## src/rtl/two_bit_mux_arbiter.sv

```systemverilog
`default_nettype none
// ============================================================================
//  Module      : two_bit_mux_arbiter
//  Description : Round-robin, burst-limited arbiter that shares a 2-bit mux
//                datapath between requesters A and B. Drives a registered
//                mux select and a registered output word with a valid strobe.
//  Revision    : 1.0 - initial release
// ============================================================================
module two_bit_mux_arbiter #(
   parameter int unsigned MAX_BURST = 4   // transfers per grant, 1..15
) (
   input  logic       clk,
   input  logic       reset,
   input  logic       req_a,
   input  logic [1:0] data_a,
   input  logic       req_b,
   input  logic [1:0] data_b,
   output logic       gnt_a,
   output logic       gnt_b,
   output logic       sel,
   output logic [1:0] out_data,
   output logic       out_valid
);

   // Arbiter states
   localparam logic [1:0] ST_IDLE    = 2'd0;
   localparam logic [1:0] ST_GRANT_A = 2'd1;
   localparam logic [1:0] ST_GRANT_B = 2'd2;

   // Owner encoding shared by the last pointer; matches the sel polarity
   localparam logic C_OWNER_A = 1'b1;
   localparam logic C_OWNER_B = 1'b0;

   localparam logic [3:0] C_MAX_BURST = 4'(MAX_BURST);

   logic [1:0] state_q,     state_d;
   logic       sel_q,       sel_d;
   logic [3:0] cnt_q,       cnt_d;
   logic       last_q,      last_d;
   logic       out_valid_q, out_valid_d;
   logic [1:0] out_data_q,  out_data_d;

   // Current owner's view of the requesters, valid only in a GRANT state
   logic       w_is_a;
   logic       w_own_req;
   logic       w_oth_req;
   logic [1:0] w_own_data;
   logic [3:0] w_cnt_inc;
   logic       w_release;

   assign w_is_a     = (state_q == ST_GRANT_A);
   assign w_own_req  = w_is_a ? req_a  : req_b;
   assign w_oth_req  = w_is_a ? req_b  : req_a;
   assign w_own_data = w_is_a ? data_a : data_b;
   assign w_cnt_inc  = cnt_q + 4'd1;
   // A dropped request releases without a transfer; otherwise the transfer
   // that reaches the burst limit releases.
   assign w_release  = !w_own_req || (w_cnt_inc == C_MAX_BURST);

   // Next-state, grant hand-over, burst counting and output word capture
   always_comb begin
      state_d     = state_q;
      sel_d       = sel_q;
      cnt_d       = cnt_q;
      last_d      = last_q;
      out_valid_d = 1'b0;
      out_data_d  = out_data_q;

      case (state_q)
         ST_IDLE: begin
            // A wins if alone, or on a tie when B was the last owner
            if (req_a && (!req_b || (last_q == C_OWNER_B))) begin
               state_d = ST_GRANT_A;
               sel_d   = 1'b1;
               cnt_d   = 4'd0;
            end else if (req_b) begin
               state_d = ST_GRANT_B;
               sel_d   = 1'b0;
               cnt_d   = 4'd0;
            end
         end

         ST_GRANT_A, ST_GRANT_B: begin
            if (w_own_req) begin
               out_valid_d = 1'b1;
               out_data_d  = w_own_data;
               cnt_d       = w_cnt_inc;
            end
            if (w_release) begin
               last_d = w_is_a ? C_OWNER_A : C_OWNER_B;
               if (w_oth_req) begin
                  // Hand over directly, no idle bubble
                  state_d = w_is_a ? ST_GRANT_B : ST_GRANT_A;
                  sel_d   = !w_is_a;
                  cnt_d   = 4'd0;
               end else if (w_own_req) begin
                  // Burst expired with nobody else waiting: re-grant
                  cnt_d   = 4'd0;
               end else begin
                  state_d = ST_IDLE;
               end
            end
         end

         default: begin
            state_d = ST_IDLE;
         end
      endcase
   end

   // State and output registers with synchronous reset
   always_ff @(posedge clk) begin
      if (reset) begin
         state_q     <= ST_IDLE;
         sel_q       <= 1'b0;
         cnt_q       <= 4'd0;
         last_q      <= C_OWNER_B;
         out_valid_q <= 1'b0;
         out_data_q  <= 2'b00;
      end else begin
         state_q     <= state_d;
         sel_q       <= sel_d;
         cnt_q       <= cnt_d;
         last_q      <= last_d;
         out_valid_q <= out_valid_d;
         out_data_q  <= out_data_d;
      end
   end

   assign gnt_a     = (state_q == ST_GRANT_A);
   assign gnt_b     = (state_q == ST_GRANT_B);
   assign sel       = sel_q;
   assign out_data  = out_data_q;
   assign out_valid = out_valid_q;

endmodule
`default_nettype wire

```

## config.mk

```make
export PLATFORM = asap7
export DESIGN_NAME = two_bit_mux_arbiter
export DESIGN_NICKNAME = d
export VERILOG_FILES = /design/src/rtl/two_bit_mux_arbiter.sv
export SDC_FILE = /design/constraint.sdc
export NUM_CORES = 1
export LEC_CHECK = 0
export BUFFER_PORTS_ARGS = -buffer_cell BUFx3_ASAP7_75t_R
export CAP_MARGIN = 20
export CELL_PAD_IN_SITES_DETAIL_PLACEMENT = 1
export CELL_PAD_IN_SITES_GLOBAL_PLACEMENT = 2
export CORE_UTILIZATION = 38
export CORNER = BC
export DETAILED_ROUTE_END_ITERATION = 8
export MAX_ROUTING_LAYER = M5
export PLACE_DENSITY_LB_ADDON = 0.1
export SKIP_CTS_REPAIR_TIMING = 1
export SLEW_MARGIN = 0
export SYNTH_ARGS = -nofsm -noshare
export SYNTH_HDL_FRONTEND = slang
export SYNTH_SLANG_ARGS = --single-unit
```

## constraint.sdc

```tcl
# times in ps, capacitances in fF
create_clock -name clk -period 319 [get_ports clk]
set_input_delay 63.8 -clock clk [delete_from_list [all_inputs] [get_ports clk]]
set_output_delay 63.8 -clock clk [all_outputs]
set_load 10 [all_outputs]
```

# Yosys cells after proc, flatten, opt, wreduce, memory -nomap -nowiden
# Cells that the tools add are included.
[op_classes] order_cmp=0 eq_ne=7 n_bitwise=2 n_mux=24 div_mod_pow=0 n_reduce_logical=15 shift=0 addsub=1 n_mul=0
[op_table] cell="2-to-1 mux 4 bit" n=6
[op_table] cell="2-to-1 mux 2 bit" n=7
[op_table] cell="2-to-1 mux 1 bit" n=8
[op_table] cell="case mux 4 bit (2 select lines)" n=1
[op_table] cell="!= test 3 bit (second input constant)" n=2
[op_table] cell="AND reduction 2 bit" n=3
[op_table] cell="adder 4 x 1 -> 4 bit (second input constant)" n=1
[op_table] cell="equality test 4 x 3 -> 1 bit (second input constant)" n=1
[op_table] cell="!= test 2 bit (second input constant)" n=2
[op_table] cell="case mux 2 bit (2 select lines)" n=1
[op_table] cell="AND reduction 4 bit" n=1
[op_table] cell="OR reduction 2 bit" n=2
[op_table] cell="zero test 1 bit" n=3
[op_table] cell="AND reduction 3 bit" n=1
[op_table] cell="equality test 2 x 1 -> 1 bit (second input constant)" n=1
[op_table] cell="equality test 2 bit (second input constant)" n=1
[op_table] cell="zero test 2 bit" n=1
[op_table] cell="logical OR 1 bit" n=2
[op_table] cell="inverter 1 bit" n=2
[op_table] cell="case mux 1 bit (2 select lines)" n=1
[op_table] cell="nonzero test 2 bit" n=1
[op_table] cell="logical AND 1 bit" n=1
[word_totals] latch_bits=0 inputBits=8 rom_bits=0 word_cells=55 output_inout_bits=6 reg_bits=11 ramBits=0 memories=0

# Logic depth before layout (Yosys ltp)
# Gate-level depths: netlist (run 1).
[logic_depth] word_depth=7 mapped_depth=6 depth_no_buf=4

# Least setup slack after synthesis (run 1)
# Ideal clock, no wire load.
[synth_path] path_type="input to register" start="input req_a" end="register out_data_q[0] (netlist: out_data[0])" arrival_ps=164.0 slack_ps=144.9 setup_time_ps=10.1 path_buffers=2 stages=6 required_time_ps=308.9 path_cell_list="BUFx6f -> INVx3 -> OR3x1 -> BUFx6f -> AO221x1 -> OA211x2"
[synth_between] elab_chain_len=2
[synth_rtl] item="start: declaration" line="14" rtl="input logic req_a,"
[synth_rtl] item="2-to-1 mux 1 bit" line="52" rtl="assign w_own_req = w_is_a ? req_a : req_b;"
[synth_rtl] item="AND reduction 2 bit (no line)"
[synth_rtl] item="end signal: assignment" line="126" rtl="out_data_q <= out_data_d;"
[synth_rtl] item="end: declaration" line="41" rtl="logic [1:0] out_data_q, out_data_d;"
# No other way between the ends.
# A chain may end at the register's enable or synchronous reset.

# Worst setup path in the final report (run 1)
[layout_path] start="register state_q[0]" end="output gnt_a"
[layout_between] elab_chain_len=1
[layout_rtl] item="start: declaration" line="36" rtl="logic [1:0] state_q, state_d;"
[layout_rtl] item="start signal: assignment" line="121" rtl="state_q <= state_d;"
[layout_rtl] item="equality test 2 x 1 -> 1 bit" line="130" rtl="assign gnt_a = (state_q == ST_GRANT_A);"
[layout_rtl] item="end: declaration" line="18" rtl="output logic gnt_a,"
# No other way between the ends.

==> results of run 1 <==
## cell usage after synthesis (3+ instances only)
| cell type | instances |
|---|---|
| AND2x2 | 5 |
| AO21x1 | 8 |
| AO221x1 | 3 |
| AOI21x1 | 4 |
| BUFx6f | 4 |
| DFFHQNx1 | 11 |
| INVx1 | 10 |
| NAND2x1 | 5 |
| NOR2x1 | 4 |
| OA211x2 | 5 |
| OA21x2 | 6 |
| OAI21x1 | 3 |
## logic make-up after synthesis
logic type | share of synthesized area, %
flops | 28.80
simple gates | 20.16
compound gates | 37.96
buf+inv | 13.09
## power by group through the flow
stage / sequential [W] / combinational [W] / clock [W]
final: 0.0000614 / 0.0000373 / 0.0000352
after global routing: 0.0000617 / 0.0000388 / 0.0000376
after CTS: 0.0000614 / 0.0000375 / 0.0000358
after detailed placement: 0.0000632 / 0.0000374 / 0
after global placement: 0.0000632 / 0.0000376 / 0
after floorplan: 0.0000594 / 0.0000359 / 0
## registers in the layout, indices dropped and copies added, names as in the netlist
name,flops
cnt_q,4
last_q,1
out_data,2
out_valid,1
sel,1
state_q,2
## worst max path at each step
stage                from           to  slack (ps)
2_1_floorplan       req_a  out_data[0]         145
3_3_place_gp   state_q[0]        gnt_a         123
3_5_place_dp   state_q[0]        gnt_a         125
4_1_cts        state_q[0]        gnt_a          89
5_1_grt        state_q[0]        gnt_a          82
6_report       state_q[0]        gnt_a          89
## stage by stage
step | total power (W) | hold WS [ps] | worst slack, ps | cell area [sq um]
finish | 0.0001339 | 39.11 | 89.40 | 12.85
global route | 0.0001380 | 38.32 | 81.97 | 12.85
CTS | 0.0001348 | 38.89 | 89.34 | 12.85
detailed placement | 0.0001006 | 48.55 | 125.0 | 12.55
global placement | 0.0001008 | 48.29 | 123.3 | 12.55
floorplan | 0.00009524 | 44.88 | 144.9 | 11.14
## metal layers
layer / track usage, % / wire length, microns / vias to the layer above
M7: - / 0 / -
M3: 9.508 / 95 / 31
M1: - / - / 330
M4: 2.120 / 14 / 10
M2: 12.14 / 102 / 425
M5: 1.790 / 6 / 0
M6: - / 0 / 0
## layout make-up
| cell class | instances | area (sq um) |
|---|---|---|
| Timing Repair Buffer | 13 | 1.137 |
| Tap cell | 38 | 1.108 |
| Inverter | 12 | 0.6269 |
| Clock buffer | 4 | 0.2916 |
| Fill cell | 193 | 14.58 |
| Multi-Input combinational cell | 59 | 6.474 |
| Sequential cell | 11 | 3.208 |
==> results.md, run 1 <==
- CP max stage cell: DFFHQNx1
- Vias per inst: between 5 and 6
- Asr flop ratio synth: 0%
- R2R cell count: 4
- Inst Count DP: 133
- Vias in the first global route: 804
- Sinks on Clock Net: 11
- I/O pin cnt: 14
- Mapped cell area: 11.14 sq um
- Gpl congestion: approximately 0.51
- CTS Buf Count: 3
- Most frequent cells in the layout: BUFx3, DFFHQNx1, INVx1
- Cell count after synthesis: roughly 90
- Avg WL per Cell: around 1.6 microns
- First-pass GRT wire length: around 370 microns
- IO Port Bufs: 13
- Setup CP Type: reg -> out
- Hold Path Depth: 2
- Delay-heaviest family, CP: flip-flops
- Fmax: roughly 4400 MHz
- Overflow after GRT: 0
- Post-route insts no fill: between 100 and 150
- Worst vdd ir: roughly 0.0039 V
- Setup Viol. Count Final: 0
- Combinational group share of total power: between 20 and 30%
- Commonest non-fill, non-tap cell in the layout: BUFx3
- CTS tree: built
- Post-synth top flop: DFFHQNx1
- Via count: 796
- DRC errors left: 0
- Slew Viols, Final: 0
- Clock Skew: 1.599 ps
- Status: completed
- Slew headroom: between 70% and 80%
- NetSw: around 0.000044 W
- Ant. Diodes: 0
- Slew @ Worst Pin: roughly 75 ps
- Sum Neg Setup Slack: 0 ps
- CP max stage delay: about 64 ps
- CP Data Required Time: 255 ps
- Buf/Inv on CP: 2
- Cell depth of the worst setup path: 3
- Max-cap violations: 0
- Largest net degree at the start of global routing: 12
- CTS root buffer: BUFx2
- H-tree levels: 1
- Post-synthesis cell type count: 27
- Yosys top cell by area: DFFHQNx1
- Clock transition at path regs: approximately 16 ps
- Area Overhead vs Synth: 15.32%
- Core box area: between 20 and 30 sq um
- Syn Area/Cell: roughly 0.13 sq um
- Share of cells above drive strength 1: between 40% and 50%
- CP Max Fanout: 11
- Nature of the critical path startpoint: register
- Leakage: approximately 7.3 nW
- Synth area leaders: DFFHQNx1, AO21x1, OA21x2, BUFx6f, OA211x2
- FF-to-FF setup slack: about 140 ps
- Final Util: between 40% and 50%
- Full die area: around 55 sq um
- Drt pass-1 iters: 3
- Reg2reg end: out_data[0]
- Starting Density: 40.62%
- YS warnings: 1
- RSZ-0062 raised after global routing: false
- GRT Total Usage: around 6.8%
- Worst hold path type: in -> reg
- Die height: around 7.4 microns
- Yosys top cell area share: around 29%
- Hold Path End: state_q[1]
- Worst EP arrival: ~170 ps
- Clk buf depth: 2
- HP Start: reset
- Crit-path cells: INVx1, AND2x4, BUFx3
- Dpl hpwl: between 150 and 200 microns
- Die width: 7.414 microns
- Clk Latency, worst-skew pair: ~30 ps
- Worst reg2reg path startpoint: state_q[1]
- #FFs+latches synth: 11
- Internal Power: 0.00008945 W
- Part of the power in registers: a little under half
- Switching share of total power: roughly a third
- CP Capture Type: output port
- Fin crit share: 71.98%
- Layout net count: 108
- Pwr dens: approximately 10000 mW/mm^2
- Clk pwr share: a little over a quarter
- DRT antenna net count: 0
- Register area share after synthesis: 28.80%
- Post-Syn Nets: slightly below 100
- Detailed Route WL: approximately 220 microns
- Rows: 19
- Drt first-iter violations: 31
- Final hold vios: 0
- Min Tclk post-route: 229.6 ps
(Power assumes the default switching activity.)
==> run 2, diff against run 1 <==
--- a/config.mk
+++ b/config.mk
@@ -9,7 +9,7 @@
 export CAP_MARGIN = 20
 export CELL_PAD_IN_SITES_DETAIL_PLACEMENT = 1
 export CELL_PAD_IN_SITES_GLOBAL_PLACEMENT = 2
-export CORE_UTILIZATION = 38
+export CORE_UTILIZATION = 35
 export CORNER = BC
 export DETAILED_ROUTE_END_ITERATION = 8
 export MAX_ROUTING_LAYER = M5
==> constraint.sdc (replaced) <==
# times in ps, capacitances in fF
create_clock -name clk -period 220 [get_ports clk]
set_input_delay 44 -clock clk [delete_from_list [all_inputs] [get_ports clk]]
set_output_delay 44 -clock clk [all_outputs]
set_load 10 [all_outputs]
==> results.md, run 2 (synthesized netlist as in run 1, its figures left out) <==
- Status: completed
- Share of cells above drive strength 1: around 42%
- Leakage: around 7.3 nW
- Sum Neg Setup Slack: 0 ps
- Final hold vios: 0
- Sinks on Clock Net: 11
- Vias per inst: approximately 5.8
- CTS Buf Count: 3
- Die width: 7.641 microns
- Clock transition at path regs: ~17 ps
- Dpl hpwl: around 170 microns
- DRC errors left: 0
- Die height: ~7.6 microns
- Gpl congestion: ~0.51
- Post-route insts no fill: about 140
- DRT antenna net count: 0
- Slew headroom: 77.79%
- Drt pass-1 iters: 2
- GRT Total Usage: slightly above 6%
- CTS tree: built
- Fin crit share: 93.21%
- Reg with most FFs: cnt_q
- Avg WL per Cell: around 1.5 microns
- Fillers: 199
- Max FFs per register: 4
- Setup WS post-layout: 14.93 ps
- Total power: a little under 0.0002 W
- Worst slack, placed: approximately 44 ps
- Via count: around 800
- Largest net degree at the start of global routing: 12
- Detailed Route WL: between 200 and 250 microns
- CP Max Fanout: 11
- IO Port Bufs: 13
- First-pass GRT wire length: about 350 microns
- Drt first-iter violations: 30
- Worst vdd ir: 0.006533 V
- Ant. Diodes: 0
- CTS root buffer: BUFx2
- Clock Skew: between 1.5 and 2 ps
- Min Tclk post-route: a little over 200 ps
- Commonest non-fill, non-tap cell in the layout: BUFx3
- Hold slack: 20.18 ps
- FF-to-FF setup slack: between 40 and 50 ps
- Inst Count DP: around 140
- Worst hold path type: in -> reg
- Max-cap violations: 0
- Slew Viols, Final: 0
- CP Data Required Time: about 180 ps
- Setup CP Type: reg -> out
- Layout net count: between 100 and 150
- Full die area: about 58 sq um
- Most frequent cells in the layout: BUFx3, DFFHQNx1, INVx1
- Area Overhead vs Synth: 15.84%
- Overflow after GRT: 0
- I/O pin cnt: 14
- Starting Density: 37.09%
- H-tree levels: 1
- Worst EP arrival: 161 ps
- CP Capture Type: output port
- Rows: 20
- Pwr dens: around 15000 mW/mm^2
- RSZ-0062 raised after global routing: false
- Slew @ Worst Pin: slightly above 70 ps
- Nature of the critical path startpoint: register
- Core box area: 30.03 sq um
- Clk buf depth: 2
- Clk Latency, worst-skew pair: roughly 30 ps
- Vias in the first global route: ~800
- Setup Viol. Count Final: 0
- Fmax: around 4900 MHz
## run 2: cell counts in the layout (fill, tap and decap cells not counted)
Identical to the previous run, type by type.
## run 2: worst paths after layout
path,from,end,cells past startpoint
worst min-delay path,reset,state_q[1],2
worst min register to register,last_q,last_q,1
worst max-delay path,state_q[0],gnt_a,3
worst max register to register,state_q[1],out_data[1],4
## run 2: critical path, cell delays in order, from the launching register on
cell and delay, ps:
DFFHQNx1 63, INVx1 23, AND2x4 22, BUFx3 21
## run 2: final cells by class
cell class	instances	area, sq um	area share, %
clock buffer	4	0.2916	2.260
timing repair buffer	13	1.137	8.814
tap	40	1.166	9.040
multi-input combinational	59	6.474	50.17
sequential	11	3.208	24.86
inverter	12	0.6269	4.859
## run 2: per-stage QoR
step	area, sq um	util, %
after global placement	12.61	41.99
after global routing	12.90	42.96
after floorplan	11.14	-
after detailed placement	12.61	41.99
after CTS	12.90	42.96
final	12.90	42.96
## run 2: routing by layer
metal / part of all wire (%) / wire length (microns) / GRT usage (%) / vias to the layer above
M7: 0 / 0 / - / -
M6: 0 / 0 / - / 0
M5: 2.8 / 6 / 1.804 / 0
M3: 45 / 95 / 8.684 / 27
M2: 45 / 94 / 10.63 / 434
M4: 7.1 / 15 / 2.332 / 10
M1: - / - / - / 330
## run 2: report_power, final
group          total [W]  internal, W  switching (W)
Sequential     0.0000888    0.0000813     0.00000748
Combinational  0.0000538    0.0000242      0.0000296
Clock          0.0000521    0.0000242      0.0000279
Total           0.000195     0.000130      0.0000650
